<file path="src/rtl/alu_pkg.sv">
// Shared definitions for the 8-bit ALU arithmetic blocks (add/sub, divider, ALU top).
package alu_pkg;

  localparam int WIDTH = 8;

  // Controller state encoding, kept as plain constants so older blocks can share it
  localparam logic [1:0] ST_IDLE = 2'd0;
  localparam logic [1:0] ST_RUN  = 2'd1;
  localparam logic [1:0] ST_FIN  = 2'd2;

  // Operand interpretation selected by the mode input
  localparam logic MODE_UNSIGNED = 1'b0;
  localparam logic MODE_SIGNED   = 1'b1;

endpackage

</file>
<file path="src/rtl/twos_neg.sv">
// Conditional two's-complement negate: out = en ? -in : in.
// Used for operand magnitude and for the quotient/remainder sign fix-up.
module twos_neg #(
  parameter int WIDTH = 8
) (
  input  logic             en_i,
  input  logic [WIDTH-1:0] in_i,
  output logic [WIDTH-1:0] out_o
);

  // Pure combinational negate; the most-negative value maps onto itself
  assign out_o = en_i ? (WIDTH'(0) - in_i) : in_i;

endmodule

</file>
<file path="src/rtl/seq_divider.sv">
// Multi-cycle restoring divider, one quotient bit per clock.
// Produces quotient, remainder and a divide-by-zero flag, all registered,
// with a one-cycle done pulse when they update.
//
// state   | meaning
// --------+-------------------------------------------------------------
// ST_IDLE | waiting for start
// ST_RUN  | WIDTH restoring steps, then one finishing edge (sign fix-up)
// ST_FIN  | done pulse cycle; start here is accepted back-to-back
module seq_divider
  import alu_pkg::*;
#(
  parameter int WIDTH = alu_pkg::WIDTH
) (
  input  logic             clk,
  input  logic             rst,
  input  logic             start,
  input  logic [WIDTH-1:0] x,
  input  logic [WIDTH-1:0] y,
  input  logic             mode,
  output logic             busy,
  output logic             done,
  output logic [WIDTH-1:0] quot,
  output logic [WIDTH-1:0] rem,
  output logic             dz
);

  localparam int CW = $clog2(WIDTH + 1);

  logic [1:0]       state_q, state_d;
  logic [CW-1:0]    cnt_q, cnt_d;
  logic [WIDTH-1:0] dvd_q, dvd_d;     // dividend shifting out, quotient shifting in
  logic [WIDTH-1:0] dvs_q, dvs_d;     // divisor magnitude; zero marks divide-by-zero
  logic [WIDTH-1:0] prem_q, prem_d;   // partial remainder
  logic             negq_q, negq_d;
  logic             negr_q, negr_d;
  logic [WIDTH-1:0] quot_q, quot_d;
  logic [WIDTH-1:0] rem_q, rem_d;
  logic             dz_q, dz_d;
  logic             done_q, done_d;

  logic [WIDTH-1:0] x_abs, y_abs;
  logic [WIDTH-1:0] quot_fix, rem_fix;
  logic [WIDTH:0]   shifted, trial;

  twos_neg #(.WIDTH(WIDTH)) u_abs_x (
    .en_i (mode == MODE_SIGNED && x[WIDTH-1]),
    .in_i (x),
    .out_o(x_abs)
  );

  twos_neg #(.WIDTH(WIDTH)) u_abs_y (
    .en_i (mode == MODE_SIGNED && y[WIDTH-1]),
    .in_i (y),
    .out_o(y_abs)
  );

  twos_neg #(.WIDTH(WIDTH)) u_fix_q (
    .en_i (negq_q),
    .in_i (dvd_q),
    .out_o(quot_fix)
  );

  twos_neg #(.WIDTH(WIDTH)) u_fix_r (
    .en_i (negr_q),
    .in_i (prem_q),
    .out_o(rem_fix)
  );

  // One restoring step: shift in the next dividend bit and try to subtract the divisor
  assign shifted = {prem_q, dvd_q[WIDTH-1]};
  assign trial   = shifted - {1'b0, dvs_q};

  // Next-state logic for the controller and datapath
  always_comb begin
    state_d = state_q;
    cnt_d   = cnt_q;
    dvd_d   = dvd_q;
    dvs_d   = dvs_q;
    prem_d  = prem_q;
    negq_d  = negq_q;
    negr_d  = negr_q;
    quot_d  = quot_q;
    rem_d   = rem_q;
    dz_d    = dz_q;
    done_d  = 1'b0;

    case (state_q)
      ST_IDLE, ST_FIN: begin
        if (start) begin
          // Divide-by-zero skips the steps (cnt=0) but still spends one RUN
          // cycle, so its done pulse lands one edge after acceptance.
          state_d = ST_RUN;
          prem_d  = '0;
          if (y == '0) begin
            cnt_d  = '0;
            dvd_d  = x;
            dvs_d  = '0;
            negq_d = 1'b0;
            negr_d = 1'b0;
          end else begin
            cnt_d  = CW'(WIDTH);
            dvd_d  = x_abs;
            dvs_d  = y_abs;
            negq_d = (mode == MODE_SIGNED) && (x[WIDTH-1] ^ y[WIDTH-1]);
            negr_d = (mode == MODE_SIGNED) && x[WIDTH-1];
          end
        end else begin
          state_d = ST_IDLE;
        end
      end

      ST_RUN: begin
        if (cnt_q != '0) begin
          cnt_d = cnt_q - CW'(1);
          if (!trial[WIDTH]) begin
            prem_d = trial[WIDTH-1:0];
            dvd_d  = {dvd_q[WIDTH-2:0], 1'b1};
          end else begin
            prem_d = shifted[WIDTH-1:0];
            dvd_d  = {dvd_q[WIDTH-2:0], 1'b0};
          end
        end else begin
          state_d = ST_FIN;
          done_d  = 1'b1;
          if (dvs_q == '0) begin
            quot_d = '1;
            rem_d  = dvd_q;
            dz_d   = 1'b1;
          end else begin
            quot_d = quot_fix;
            rem_d  = rem_fix;
            dz_d   = 1'b0;
          end
        end
      end

      default: state_d = ST_IDLE;
    endcase
  end

  // State and output registers with synchronous reset that aborts any operation
  always_ff @(posedge clk) begin
    if (rst) begin
      state_q <= ST_IDLE;
      cnt_q   <= '0;
      dvd_q   <= '0;
      dvs_q   <= '0;
      prem_q  <= '0;
      negq_q  <= 1'b0;
      negr_q  <= 1'b0;
      quot_q  <= '0;
      rem_q   <= '0;
      dz_q    <= 1'b0;
      done_q  <= 1'b0;
    end else begin
      state_q <= state_d;
      cnt_q   <= cnt_d;
      dvd_q   <= dvd_d;
      dvs_q   <= dvs_d;
      prem_q  <= prem_d;
      negq_q  <= negq_d;
      negr_q  <= negr_d;
      quot_q  <= quot_d;
      rem_q   <= rem_d;
      dz_q    <= dz_d;
      done_q  <= done_d;
    end
  end

  assign busy = (state_q == ST_RUN);
  assign done = done_q;
  assign quot = quot_q;
  assign rem  = rem_q;
  assign dz   = dz_q;

endmodule

</file>
<file path="config.mk">
export PLATFORM = ihp-sg13g2
export DESIGN_NAME = seq_divider
export DESIGN_NICKNAME = d
export VERILOG_FILES = /design/src/rtl/alu_pkg.sv /design/src/rtl/twos_neg.sv /design/src/rtl/seq_divider.sv
export SDC_FILE = /design/constraint.sdc
export NUM_CORES = 1
export LEC_CHECK = 0
export ABC_AREA = 1
export BUFFER_PORTS_ARGS = -buffer_cell sg13g2_buf_4
export CAP_MARGIN = 20
export CORE_ASPECT_RATIO = 1.25
export CORE_MARGIN = 22
export CORE_UTILIZATION = 35
export CTS_CLUSTER_SIZE = 6
export DETAILED_ROUTE_END_ITERATION = 10
export HOLD_SLACK_MARGIN = 0.15
export PLACE_DENSITY_LB_ADDON = 0.08
export SLEW_MARGIN = 20
export SYNTH_ARGS = -nofsm -noshare
export SYNTH_HDL_FRONTEND = slang
export SYNTH_SLANG_ARGS = --single-unit
</file>
<file path="constraint.sdc">
create_clock -name clk -period 1.5 [get_ports clk]
set_input_delay 0 -clock clk [delete_from_list [all_inputs] [get_ports clk]]
set_output_delay 0 -clock clk [all_outputs]
set_load 0.01 [all_outputs]
</file>
After elaboration in Yosys (flattened, before gate mapping) --
Cells that the tools add are included.
Cells by class: add/subtract/negate cells 6, equal/unequal tests 5, muxes and demuxes 27, bitwise operators 3, reduce and logical (&&, ||, !) cells 13
Operator list (number):
- 8-bit 2-to-1 mux | 13
- 8-bit one-hot mux with 2 select lines | 2
- 1-bit by 8-bit subtractor with 8-bit output, first input constant | 4
- 8-bit zero test | 2
- 4-bit 2-to-1 mux | 3
- 9-bit by 8-bit subtractor with 9-bit output | 1
- 4-bit one-hot mux with 2 select lines | 1
- 1-bit 2-to-1 mux | 6
- 2-bit inequality test, second input constant | 2
- 2-bit one-hot mux with 2 select lines | 1
- 2-bit AND reduction | 2
- 4-bit nonzero test | 1
- 2-bit OR reduction | 2
- 4-bit by 1-bit subtractor with 4-bit output, second input constant | 1
- 1-bit logical AND | 3
- 3-bit AND reduction | 1
- 2-bit by 1-bit equality test with 1-bit output, second input constant | 1
- 2-bit equality test, second input constant | 1
- 2-bit zero test | 1
- 2-bit 2-to-1 mux | 1
- 2-bit by 1-bit inequality test with 1-bit output, second input constant | 1
- 1-bit inverter | 2
- 2-bit nonzero test | 1
- 1-bit XOR | 1
Storage, ports and cells: register bits after elaboration 50, input bits 20, output and inout bits 19, logic and storage cells 65

Depth between registers and ports, before layout --
Gate-level depths: netlist (run 1).
depth in word-level cells 5, gate-level depth with buffers 19, mapped depth without buffers 19

Modules after synthesis --
Synthesis (run 1) repeated with hierarchy kept, for this count alone.
Unflattened totals: cells, all modules 447, area total of the unflattened synthesis 5989.0 um2
Modules (own cells, without submodules):
- seq_divider | times used 1, cells an instance 319, area each 4849.5 um2, sequential area each 2449.4 um2
- twos_neg | times used 4, cells an instance 32, area each 284.9 um2, sequential area each 0.0 um2

Least setup slack after synthesis (run 1) --
OpenSTA, ideal clock, no wires.
kind register to register, start point register dvd_q[7], end point register prem_q[1], library setup time 128 ps, arrival 1187 ps, data required time 1372 ps, slack 185 ps, cell stages (with the launch flop) 19, path buffers 0, period minus slack after synthesis 1315 ps, path through dfrbpq_1 inv_2 nand2_2 a21oi_2 nand2_2 nand3_1 nand2_2 nand2_2 nand2_2 nand2_2 nand2_2 nand2_2 nand2_2 nand2_1 nand2_2 nand2_2 a21oi_1 nand2_1 o21ai_1
On the way: word-level cells in the longest chain between the ends 4
Ends and longest elaborated chain:
- start, declared | RTL line seq_divider.sv:32 | logic [WIDTH-1:0] dvd_q, dvd_d;
- start signal, assigned | RTL line seq_divider.sv:159 | dvd_q <= dvd_d;
- 9-bit by 8-bit subtractor with 9-bit output | RTL line seq_divider.sv:72 | assign trial = shifted - {1'b0, dvs_q};
- 8-bit 2-to-1 mux | RTL line seq_divider.sv:116 | if (!trial[WIDTH]) begin
- 8-bit 2-to-1 mux | RTL line seq_divider.sv:114 | if (cnt_q != '0) begin
- 8-bit one-hot mux with 2 select lines | RTL line seq_divider.sv:88 | case (state_q)
- end signal, assigned | RTL line seq_divider.sv:161 | prem_q <= prem_d;
- end, declared | RTL line seq_divider.sv:34 | logic [WIDTH-1:0] prem_q, prem_d;
No other way between the ends. The select of a mux whose other input is x is not followed. A chain may end at the register's enable or synchronous reset.

Final worst setup path (run 1) --
start point input y[1], end point register dvd_q[5]
On the way: word-level cells in the longest chain between the ends 4
Ends and longest elaborated chain:
- start, declared | RTL line seq_divider.sv:19 | input logic [WIDTH-1:0] y,
- 8-bit zero test | RTL line seq_divider.sv:95 | if (y == '0) begin
- 8-bit 2-to-1 mux | RTL line seq_divider.sv:95
- 8-bit 2-to-1 mux | RTL line seq_divider.sv:90 | if (start) begin
- 8-bit one-hot mux with 2 select lines | RTL line seq_divider.sv:88
No other way between the ends. The select of a mux whose other input is x is not followed.

==> metrics.md, run 1 <==
| Metric | Value |
|---|---|
| Sequential element share of the synthesized area | `0.454` |
| Max Slew Vio Count | `0` |
| Port bufs | `38` |
| Crit start category | `input port` |
| Clock transition at the registers of the reported paths | `roughly 0.05 ns` |
| GRT Overall Usage | `0.0552` |
| Crit path max-delay cell type | `dlygate4sd3_1` |
| Die width | `about 160 µm` |
| Finished Cell Area | `slightly above 0.007 mm²` |
| WP data arrival | `roughly 1.6 ns` |
| CTS tree | `built` |
| Routed Antenna Nets | `0` |
| Max-fanout violation count | `0` |
| Global-route wire length before repair | `17600 µm` |
| Drt drc | `0` |
| Post-synth top cells | `a21oi_1 (56), nand2_1 (51), o21ai_1 (51)` |
| CP Buf/Inv Count | `4` |
| RePlAce Congestion | `slightly below 0.5` |
| Die area | `0.0284 mm²` |
| Mapped Area | `0.00540 mm²` |
| Most frequent cell after synthesis | `a21oi_1` |
| Syn-to-layout area delta | `32.7%` |
| Tmin final | `1.45 ns` |
| Final hold slack | `slightly above 0.3 ns` |
| Pre-Repair DR Iteration Count | `4` |
| Nets@finish | `roughly 550` |
| Fraction of layout cells with a size suffix above 1 | `0.202` |
| Critical-path cell list | `dlygate4sd3_1 > buf_4 > inv_1 > nand3b_1 > nand2b_2 > nor3_2 > nor2b_2 > nand2b_2 > nand2_2 > nor2b_2 > buf_1 > o21ai_1 > a21oi_1 > a22oi_1 > a21oi_1` |
| Tcrit/Tclk final | `0.966` |
| Hpwl dp | `8860 µm` |
| CP required | `between 1.5 and 2 ns` |
| DR vias/cell | `about 5.2` |
| Critical path class | `in -> reg` |
| CORE AREA | `approximately 0.015 mm²` |
| Drt initial violations | `87` |
| FILL cells | `between 900 and 1000` |
| YS warnings | `1` |
| Outcome | `complete, no violations` |
| Vias in the first global route | `2792` |
| CTS Buffer Depth | `2` |
| Max FO, Critical Path | `6` |
| Total clock sinks | `50` |
| Num CTS Buffers | `9` |
| H-tree depth | `3` |
| Final WS setup | `0.0503 ns` |
| RSZ-0062 raised after global routing | `yes` |
| Synth Register Bits | `50` |
| Total grt overflow | `0` |
| Worst slew margin | `0.917` |
| Distinct cell type count after synthesis | `31` |
| P_leak | `around 0.52 µW` |
| Worst skew pair latency | `0.23 ns` |
| Top_reg_cell synth | `dfrbpq_1` |
| Starting Density | `0.358` |
| Peak supply drop | `~4.5 mV` |
| Ranking of synthesized cells by area | `dfrbpq_1 (45%), a21oi_1 (9.4%), o21ai_1 (8.6%)` |
| Pwr Density | `between 400 and 500 mW/mm²` |
| Tapcell count | `0` |
| Die Y | `roughly 180 µm` |
| Fmax achieved | `between 600 and 700 MHz` |
| Standard-cell rows | `36` |
| Worst-Margin Slew | `around 0.21 ns` |
| Worst Skew | `~0.0046 ns` |
| Worst Setup Slack post-DPL | `about 0.052 ns` |
| Worst Setup End Kind | `flip-flop` |
| CTS Root Cell | `buf_4` |
| Largest net degree at the start of global routing | `9` |
| Max_cap viols | `0` |
| Mapped Cells | `about 380` |
| # setup viols final | `0` |
| # IOs | `39` |
| Top delay family on crit path | `simple AND/OR/NAND/NOR gates` |
| Initial antenna violation count | `0` |
| Hold Vio Cnt, Final | `0` |
| Slowest stage delay, CP | `about 0.36 ns` |
| Avg WL per Cell | `~21 µm` |
| Most area-hungry cell type in the Yosys netlist | `dfrbpq_1` |
| Total wire length | `around 11000 µm` |
| Avg Cell Area, Syn | `between 10 and 15 µm²` |
| Vias | `approximately 2800` |
| ANT cells | `0` |
| Post-place instance area | `between 0.006 and 0.007 mm²` |
| Worst hold-check path type | `reg -> reg` |
| Yosys top cell area share | `0.454` |
-- cell type report --
| class | count | area (µm²) | area share |
|---|---|---|---|
| flip-flops and latches | 50 | 2460 | 0.343 |
| multi-input cells | 272 | 2680 | 0.374 |
| clock inverters | 6 | 32.7 | 0.00456 |
| clock buffers | 9 | 131 | 0.0182 |
| inverters | 47 | 296 | 0.0413 |
| tie cells | 50 | 363 | 0.0506 |
| repair buffers | 97 | 1210 | 0.169 |
-- routing by layer --
| layer | vias to the layer above | track usage | wire length [µm] |
|---|---|---|---|
| Metal3 | 35 | 0.0790 | 4360 |
| Metal4 | 0 | 0.00290 | 326 |
| Metal1 | 1561 | - | - |
| Metal5 | - | 0 | 0 |
| Metal2 | 1168 | 0.147 | 6570 |
-- through the flow --
step           instances  setup TNS [ns]  utilization  total power, µW
3_3_place_gp         481               0        0.426             2530
3_5_place_dp         481               0        0.426             2530
2_1_floorplan        428               0            -             2330
5_1_grt              531          -0.136        0.475             3290
6_report             531               0        0.475             3140
4_1_cts              519               0        0.462             3120
-- report_power, final --
group / switching (µW) / total [µW] / internal (µW)
clock network: 309 / 543 / 234
logic: 339 / 609 / 269
registers: 58.8 / 1980 / 1920
-- cells in the final DEF, fill, tap and decap left out --
cell / instances
xnor2_1: 18
dfrbpq_2: 4
nor2b_1: 1
nand2b_2: 2
nand2_2: 24
buf_1: 33
a221oi_1: 1
and2_1: 1
inv_4: 3
dlygate4sd3_1: 23
or2_1: 1
nor4_1: 4
dfrbpq_1: 46
o21ai_1: 51
nand3b_1: 3
nand4_1: 1
nor2b_2: 3
tiehi: 50
buf_2: 2
nor3_1: 2
a21oi_2: 7
a22oi_1: 14
nand2b_1: 6
a21o_1: 2
nor2_1: 19
nor3_2: 1
inv_8: 1
nand2_1: 39
nor2_2: 6
buf_4: 47
xor2_1: 7
buf_8: 1
inv_1: 43
nand3_1: 8
inv_2: 6
a21oi_1: 51
-- worst min-delay path, cell delays in order (launching register included) --
cell      delay [ns]
dfrbpq_1        0.19
a21oi_1         0.05
nor4_1          0.04
-- kinds of logic (layout without fill, tap and decap cells) --
kind of cell	after synthesis	in the layout	share of synthesized area
buffers and inverters	56	159	0.0648
AO/OA/AOI/OAI	126	126	0.221
other	1	50	0.00134
flip-flops	50	50	0.454
AND/OR/NAND/NOR	121	121	0.192
XOR/XNOR	25	25	0.0672
-- state kept, by name (all words and copies together) (netlist names), 2 cells and up --
| name | count |
|---|---|
| state_q | 2 |
| quot | 8 |
| dvd_q | 8 |
| rem | 8 |
| cnt_q | 4 |
| prem_q | 8 |
| dvs_q | 8 |
-- worst paths after layout --
path / from / endpoint / slack (ns) / depth (start not counted)
max reg2reg: prem_q[0] / prem_q[5] / 0.08 / 19
max: y[1] / dvd_q[5] / 0.05 / 15
min: cnt_q[2] / cnt_q[2] / 0.30 / 2
min reg2reg: cnt_q[2] / cnt_q[2] / 0.30 / 2
-- what timing repair did --
item                                    in CTS  in global routing
endpoints found under the setup margin       0                 24
gates resized for setup                      0                 29
setup buffers                                0                 12
endpoints found under the hold margin       27                  0
hold buffers                                23                  0
(Power assumes the default switching activity.)
==> run 2, diff against run 1 <==
--- a/config.mk
+++ b/config.mk
@@ -5,7 +5,6 @@
 export SDC_FILE = /design/constraint.sdc
 export NUM_CORES = 1
 export LEC_CHECK = 0
-export ABC_AREA = 1
 export BUFFER_PORTS_ARGS = -buffer_cell sg13g2_buf_4
 export CAP_MARGIN = 20
 export CORE_ASPECT_RATIO = 1.25
==> run 2 against run 1 <==
Highest routed layer is now Metal5. Cell area rose by 10%. Sequential cell count did not move. Critical path type is now reg -> reg. Clock power rose by 48%. Core utilization fell by 2.8 points. Critical endpoint is now prem_q[1]. Register-to-register slack got worse by 0.04 ns.
==> metrics.md, run 2 <==
| Metric | Value |
|---|---|
| Metal2 GRT Util | `0.173 (+0.0258)` |
| Pwr Density | `431 mW/mm² (-1.5%)` |
| Syn-to-layout area delta | `25.7%` |
| Commonest cells after routing, fill and taps aside | `nor2_1 (58), buf_1 (57), tiehi (50), nand2_1 (46), dfrbpq_1 (45)` |
| Synth Register Bits | `50 (unchanged)` |
| Worst Skew | `0.00408 ns (-0.000544 ns)` |
| Drt initial violations | `128 (+47%)` |
| Drt drc | `0 (unchanged)` |
| Comb pwr share | `0.188 (-0.006)` |
| Slowest stage delay, CP | `0.21 ns (-0.15 ns)` |
| WP data arrival | `1.50 ns (-0.06 ns)` |
| Pre-Repair DR Iteration Count | `4 (unchanged)` |
| Routed Antenna Nets | `0 (unchanged)` |
| Max Slew Vio Count | `0 (unchanged)` |
| Largest net degree at the start of global routing | `9 (unchanged)` |
| Vias in the first global route | `3397 (+22%)` |
| RR Startpoint | `dvd_q[7]` |
| Die area | `0.0317 mm² (+12%)` |
| Sequential element share of the synthesized area | `0.391 (-0.0629)` |
| Crit path max-delay cell type | `and4_1` |
| P_leak | `0.641 µW (+22%)` |
| Nets@finish | `607 (+11%)` |
| Total grt overflow | `0 (unchanged)` |
| Die Y | `194 µm (+5.9%)` |
| Core Util, Final | `0.447 (-0.0275)` |
| Hold depth | `3 (+1)` |
| Net Sw Power | `723 µW (+2.3%)` |
| Finished Cell Area | `0.00788 mm² (+10%)` |
| CTS Buffer Depth | `2 (unchanged)` |
| Fraction of layout cells with a size suffix above 1 | `0.122 (-0.0797)` |
| Avg WL per Cell | `22.6 µm (+6.6%)` |
| Routing usage on Metal3 | `0.0813 (+0.00229)` |
| Mapped Area | `0.00627 mm² (+16%)` |
| Final hold slack | `0.166 ns (-0.135 ns)` |
| Yosys top cell area share | `0.391 (-0.0629)` |
| # setup viols final | `0 (unchanged)` |
| Worst-Margin Slew | `0.289 ns (+0.0811 ns)` |
| Crit start category | `flip-flop` |
| Reg power frac | `0.575 (-0.058)` |
| Mapped Cells | `439 (+16%)` |
| CORE AREA | `0.0176 mm² (+17%)` |
| Beginning of the worst hold path | `rst` |
| Total power | `3400 µW (+8.3%)` |
| Worst slew margin | `0.885 (-0.0323)` |
| Initial antenna violation count | `0 (unchanged)` |
| Total clock sinks | `50 (unchanged)` |
| Tapcell count | `0 (unchanged)` |
| R2R Setup Slk | `0.04 ns (-0.04 ns)` |
| Clock transition at the registers of the reported paths | `0.03 ns (-0.02 ns)` |
| Vias | `3244 (+17%)` |
| Total wire length | `13400 µm (+19%)` |
| Max_cap viols | `0 (unchanged)` |
| GRT Overall Usage | `0.0608 (+0.00556)` |
| Num CTS Buffers | `9 (unchanged)` |
| RePlAce Congestion | `0.487 (-1.8%)` |
| Peak supply drop | `3.86 mV (-14%)` |
| Avg Cell Area, Syn | `14.3 µm² (+0.22%)` |
| Tmin final | `1.46 ns (+0.00915 ns)` |
| Worst r2r dst | `prem_q[1]` |
| Top delay family on crit path | `compound AO/OA/AOI/OAI gates` |
| Distinct cell type count after synthesis | `35 (+13%)` |
| Hold Path End | `cnt_q[0]` |
| Most area-hungry cell type in the Yosys netlist | `dfrbpq_1` |
| Clk pwr share | `0.237 (+0.064)` |
| Worst skew pair latency | `0.18 ns (-0.05 ns)` |
| CP Buf/Inv Count | `2 (-2)` |
| H-tree depth | `3 (unchanged)` |
| Most frequent cell after synthesis | `nor2_1` |
| Post-synth top cells | `nor2_1 (58), dfrbpq_1 (50), nand2_1 (46)` |
| Worst Setup End Kind | `flip-flop` |
| Switching Fraction | `0.213 (-0.0126)` |
| YS warnings | `1 (unchanged)` |
| Port bufs | `38 (unchanged)` |
| Max FO, Critical Path | `8 (+2)` |
| Max-fanout violation count | `0 (unchanged)` |
| Fmax achieved | `685 MHz (-0.63%)` |
| Die width | `164 µm (+5.5%)` |
| Critical path class | `reg -> reg` |
| Post-place instance area | `0.00721 mm² (+12%)` |
| CTS Root Cell | `buf_8` |
| CTS tree | `built` |
| Worst hold-check path type | `in -> reg` |
| Metal4 Use GR | `0 (-0.00290)` |
| Standard-cell rows | `39 (+8.3%)` |
| CP required | `1.54 ns (-0.07 ns)` |
| Outcome | `complete, no violations` |
| Critical-path cell list | `nand2b_1 > a221oi_1 > a221oi_1 > buf_2 > o21ai_1 > and4_1 > buf_8 > nand3_1 > xor2_1 > o21ai_1` |
| Busiest grt layer | `Metal2` |
| Hold Vio Cnt, Final | `0 (unchanged)` |
| Starting Density | `0.356 (-0.00210)` |
| ANT cells | `0 (unchanged)` |
| RSZ-0062 raised after global routing | `yes` |
| Most common cell after layout, fill and taps aside | `nor2_1` |
| Top_reg_cell synth | `dfrbpq_1` |
| # IOs | `39 (unchanged)` |
| DR vias/cell | `5.49 (+5.5%)` |
| Hpwl dp | `10700 µm (+21%)` |
| P_int | `2670 µW (+10%)` |
| Tcrit/Tclk final | `0.973 (+0.00610)` |
| Reg2reg path depth | `10 (-9)` |
| Global-route wire length before repair | `21700 µm (+23%)` |
| Ranking of synthesized cells by area | `dfrbpq_1 (39%), nor2_1 (6.7%), xnor2_1 (5.6%)` |
-- run 2: cell count changes in the layout (fill, tap and decap cells not counted), moves of 9 or more --
cell | previous run | this run
a221oi_1 | 1 | 11
inv_1 | 43 | 22
buf_4 | 47 | 38
buf_8 | 1 | 13
buf_1 | 33 | 57
nand2_2 | 24 | 1
nor2_1 | 19 | 58
nand2b_1 | 6 | 16
a22oi_1 | 14 | 1
o21ai_1 | 51 | 35
nand3_1 | 8 | 19
a21oi_1 | 51 | 30
nor3_1 | 2 | 25
-- run 2: power by group through the flow --
stage               combinational (µW)  clock (µW)  sequential (µW)
floorplan                          398           0             1960
global placement                   584           0             1970
detailed placement                 587           0             1970
CTS                                621         835             1950
global route                       713         877             1960
finish                             638         806             1950
-- run 2: worst max-delay path by stage --
stage,cells past startpoint,startpoint,to,slack (ns)
3_5_place_dp,9,prem_q[1],prem_q[7],0.002
4_1_cts,10,prem_q[1],prem_q[6],0.005
2_1_floorplan,10,prem_q[3],prem_q[5],0.05
5_1_grt,10,dvd_q[7],prem_q[2],-0.07
3_3_place_gp,10,dvs_q[6],prem_q[1],0.04
6_report,10,dvd_q[7],prem_q[1],0.04
-- run 2: cells by family after synthesis --
| logic type | share of synthesized area |
|---|---|
| xor+xnor | 0.0903 |
| mux | 0.00868 |
| flops | 0.391 |
| simple gates | 0.293 |
| compound gates | 0.129 |
| other cells | 0.00116 |
| buf+inv | 0.0865 |
-- run 2: cell type report --
type | count | area [µm²]
Clock buffer | 9 | 212
Clock inverter | 6 | 32.7
Fill cell | 1119 | 9740
Inverter | 17 | 94.3
Multi-Input combinational cell | 334 | 3290
Sequential cell | 50 | 2460
Tie cell | 50 | 363
Timing Repair Buffer | 125 | 1430
-- run 2: metal layers --
metal | routed length (µm) | share of wire
Metal5 | 5 | 0.00037
Metal4 | 248 | 0.019
Metal3 | 4880 | 0.37
Metal2 | 8220 | 0.62
-- run 2: timing repair --
item | 4_1_cts | 5_1_grt
setup buffers | 0 | 9
endpoints found under the setup margin | 1 | 16
pin swaps | 0 | 28
hold buffers | 19 | 0
endpoints found under the hold margin | 17 | 0
gates resized for setup | 1 | 9
-- run 2: tightest hold or removal path, delay by kind of cell --
kind / cells / cell delay (ns)
simple gates: 1 / 0.14
buf+inv: 1 / 0.09
compound gates: 1 / 0.08
-- run 2: metrics by stage --
step                      TNS [ns]  cells  worst slack (ns)
final                            0    591            0.0411
after global routing        -0.382    591           -0.0656
after CTS                        0    582           0.00468
after detailed placement         0    548           0.00180
after global placement           0    548            0.0428
after floorplan                  0    488            0.0503
==> run 3, diff against run 2 <==
--- a/config.mk
+++ b/config.mk
@@ -9,7 +9,7 @@
 export CAP_MARGIN = 20
 export CORE_ASPECT_RATIO = 1.25
 export CORE_MARGIN = 22
-export CORE_UTILIZATION = 35
+export CORE_UTILIZATION = 45
 export CTS_CLUSTER_SIZE = 6
 export DETAILED_ROUTE_END_ITERATION = 10
 export HOLD_SLACK_MARGIN = 0.15
@@ -17,4 +17,5 @@
 export SLEW_MARGIN = 20
 export SYNTH_ARGS = -nofsm -noshare
 export SYNTH_HDL_FRONTEND = slang
+export SYNTH_HIERARCHICAL = 1
 export SYNTH_SLANG_ARGS = --single-unit
==> run 3 against run 2 <==
The run now ends with setup timing unresolved. Cell count is 0.85% higher. Cell area increased by 0.58%. Synthesized cell count down 3.2%. Maximum frequency fell by 9.8%. Sequential share of layout area decreased by 0.18 points. Power shrank 7.4%. First-iteration DRC count is 14% higher. Area after synthesis fell by 2.2%. Die area shrank 18%. Via count up 2.7%. Largest power group unchanged. Clock power decreased by 34%.
==> metrics.md, run 3 <==
| Metric | Value |
|---|---|
| Outcome | `finished, violations left` |
| Failing checks | `setup timing` |
| Top_reg_cell synth | `dfrbpq_1` |
| Clock transition at the registers of the reported paths | `0.05 ns (+0.02 ns)` |
| Distinct cell type count after synthesis | `33 (-5.7%)` |
| Initial antenna violation count | `0 (unchanged)` |
| Port bufs | `38 (unchanged)` |
| RSZ-0062 raised after global routing | `yes` |
| Slowest stage delay, CP | `0.22 ns (about the same)` |
| Critical-path cell list | `inv_4 > a221oi_1 > a221oi_1 > or4_1 > a221oi_1 > o21ai_1 > buf_2 > or4_1 > nand4_1` |
| Worst skew pair latency | `0.23 ns (+0.05 ns)` |
| Worst r2r dst | `prem_q[1]` |
| Largest net degree at the start of global routing | `9 (unchanged)` |
| Setup TNS | `-0.572 ns (-0.572 ns)` |
| Pre-Repair DR Iteration Count | `4 (unchanged)` |
| Critical path class | `reg -> reg` |
| Synth Register Bits | `50 (unchanged)` |
| Tapcell count | `0 (unchanged)` |
| Sequential element share of the synthesized area | `0.399 (+0.00880)` |
| Core Util, Final | `0.592 (+0.145)` |
| Finished Cell Area | `0.00793 mm² (+0.58%)` |
| Crit start category | `flip-flop` |
| Post-synth top cells | `nor2_1 (63), dfrbpq_1 (50), nand2_1 (43)` |
| Crit path max-delay cell type | `or4_1` |
| # IOs | `39 (unchanged)` |
| Worst Setup Slack post-DPL | `-0.109 ns (-0.111 ns)` |
| CTS Buffer Depth | `2 (unchanged)` |
| Total clock sinks | `50 (unchanged)` |
| Post-place instance area | `0.00736 mm² (+2.0%)` |
| Routed Antenna Nets | `0 (unchanged)` |
| Avg Cell Area, Syn | `14.4 µm² (+1.0%)` |
| P_leak | `0.374 µW (-42%)` |
| Tmin final | `1.62 ns (+0.158 ns)` |
| Final WS setup | `-0.117 ns (-0.158 ns)` |
| Hold Vio Cnt, Final | `0 (unchanged)` |
| Worst Skew | `0.00550 ns (+0.00141 ns)` |
| GRT Overall Usage | `0.0679 (+0.00713)` |
| Drt initial violations | `146 (+14%)` |
| Mapped Cells | `425 (-3.2%)` |
| Standard-cell rows | `34 (-13%)` |
| Worst path depth | `9 (-1)` |
| Yosys top cell area share | `0.399 (+0.00880)` |
| Top delay family on crit path | `compound AO/OA/AOI/OAI gates` |
| Tcrit/Tclk final | `1.08 (+0.105)` |
| Die Y | `175 µm (-9.9%)` |
| Fmax achieved | `618 MHz (-9.8%)` |
| Avg WL per Cell | `20.6 µm (-9.0%)` |
| Worst-Margin Slew | `0.366 ns (+0.0767 ns)` |
| Fraction of layout cells with a size suffix above 1 | `0.128 (+0.00569)` |
| Max FO, Critical Path | `4 (-4)` |
| Cell mode on critical path | `a221oi_1` |
| Clk pwr share | `0.169 (-0.068)` |
| CP Buf/Inv Count | `2 (unchanged)` |
| Beginning of the worst hold path | `x[0]` |
| Pwr Density | `397 mW/mm² (-8.0%)` |
| Worst hold-check path type | `in -> reg` |
| Most frequent cell after synthesis | `nor2_1` |
| # setup viols final | `8 (+8)` |
| R2R Setup Slk | `-0.12 ns (-0.16 ns)` |
| Worst Setup End Kind | `flip-flop` |
| Hold depth | `5 (+2)` |
| Worst slew margin | `0.854 (-0.0306)` |
| Reg power frac | `0.624 (+0.049)` |
| Nets@finish | `612 (+0.82%)` |
| RR Startpoint | `dvs_q[1]` |
| Post-placement cell count | `554 (+1.1%)` |
| Max_cap viols | `0 (unchanged)` |
| H-tree depth | `3 (unchanged)` |
| Hpwl dp | `9650 µm (-9.8%)` |
| Die width | `148 µm (-9.3%)` |
| Peak supply drop | `3.65 mV (-5.4%)` |
| Vias | `3331 (+2.7%)` |
| Reg2reg path depth | `9 (-1)` |
| Mapped Area | `0.00613 mm² (-2.2%)` |
| CP required | `1.61 ns (+0.07 ns)` |
| Drt drc | `0 (unchanged)` |
| YS warnings | `7 (+6)` |
| Total grt overflow | `0 (unchanged)` |
| Syn-to-layout area delta | `29.3%` |
| Global-route wire length before repair | `20500 µm (-5.3%)` |
| Most area-hungry cell type in the Yosys netlist | `dfrbpq_1` |
| Crit path to | `prem_q[1]` |
| RePlAce Congestion | `0.517 (+6.0%)` |
| Num CTS Buffers | `9 (unchanged)` |
| P_int | `2470 µW (-7.5%)` |
| Reg area | `0.00246 mm² (unchanged)` |
| CTS Root Cell | `buf_4` |
| Most common cell after layout, fill and taps aside | `nor2_1` |
| Max-fanout violation count | `0 (unchanged)` |
| Commonest cells after routing, fill and taps aside | `nor2_1 (63), buf_1 (62), tiehi (50), buf_4 (47), dfrbpq_1 (45)` |
| Max Slew Vio Count | `0 (unchanged)` |
| Die area | `0.0259 mm² (-18%)` |
| Ranking of synthesized cells by area | `dfrbpq_1 (40%), xnor2_1 (8.3%), nor2_1 (7.5%)` |
| Total wire length | `12300 µm (-8.2%)` |
| ANT cells | `0 (unchanged)` |
| Vias in the first global route | `3492 (+2.8%)` |
| WP data arrival | `1.73 ns (+0.23 ns)` |
| CTS tree | `built` |
| Starting Density | `0.458 (+0.102)` |
| CORE AREA | `0.0134 mm² (-24%)` |
| Multi-input gate area | `0.00348 mm² (+5.7%)` |
| FILL cells | `773 (-31%)` |
| DR vias/cell | `5.59 (+1.8%)` |
| Worst Setup SP | `dvs_q[1]` |
| Switching Fraction | `0.214 (+0.000983)` |
| Net Sw Power | `673 µW (-7.0%)` |
| Comb pwr share | `0.207 (+0.019)` |
| Post-Layout Cell Count | `596 (+0.85%)` |
[run 3: changes by cell type in the layout (fill, tap and decap cells not counted), sizes merged, moves of 8 or more]
cell | before | now
or4 | 3 | 11
xor2 | 15 | 1
nor3 | 26 | 36
mux2 | 3 | 16
xnor2 | 24 | 35
[run 3: worst min path at each step]
| stage | end |
|---|---|
| floorplan | negq_q |
| finish | dvd_q[0] |
| global placement | negq_q |
| detailed placement | negq_q |
| global route | dvd_q[0] |
| CTS | dvd_q[0] |
[run 3: per-stage QoR]
step / total power [µW] / hold WS, ns
floorplan: 2350 / 0.116
finish: 3140 / 0.199
CTS: 3150 / 0.201
detailed placement: 2580 / 0.199
global route: 3290 / 0.215
global placement: 2570 / 0.200
[run 3: area by class of cell]
class                           instances  share of cell area
Multi-Input combinational cell        342               0.439
Sequential cell                        50               0.310
Timing Repair Buffer                  128               0.177
Tie cell                               50              0.0458
Clock buffer                            9              0.0165
Inverter                               11             0.00824
Clock inverter                          6             0.00412
[run 3: logic make-up (layout without fill, tap and decap cells)]
| group | Yosys count | in the layout | share of synthesized area |
|---|---|---|---|
| compound gates | 73 | 73 | 0.118 |
| xor+xnor | 36 | 36 | 0.0852 |
| buf+inv | 32 | 154 | 0.0370 |
| flops | 50 | 50 | 0.399 |
| mux | 16 | 16 | 0.0473 |
| other cells | 1 | 50 | 0.00118 |
| simple gates | 217 | 217 | 0.312 |
[run 3: timing repair]
item | 4_1_cts | 5_1_grt
endpoints found under the hold margin | 26 | 0
setup buffers | 6 | 2
pin swaps | 8 | 8
hold buffers | 20 | 0
gates resized for setup | 3 | 1
setup endpoints to repair | 8 | 9
[run 3: worst register-to-register path, delay by kind of cell, from the launching register on]
family | cells | stage delay (ns)
AOI/OAI and AO/OA | 4 | 0.69
and+or+nand+nor | 3 | 0.45
DFF | 1 | 0.21
buffers and inverters | 2 | 0.16
[run 3: per-layer routing]
metal / vias to the layer above / routed length [µm] / track usage
Metal1: 1802 / - / -
Metal2: 1464 / 6770 / 0.174
Metal4: 0 / 362 / 0.00177
Metal3: 65 / 5130 / 0.104
Metal5: - / 0 / 0
[run 3: power by group through the flow]
stage	Clock (µW)	Sequential (µW)	Combinational, µW
after floorplan	0	1980	369
after global routing	600	1970	723
final	530	1960	651
after CTS	549	1960	641
after global placement	0	1990	586
after detailed placement	0	1990	595
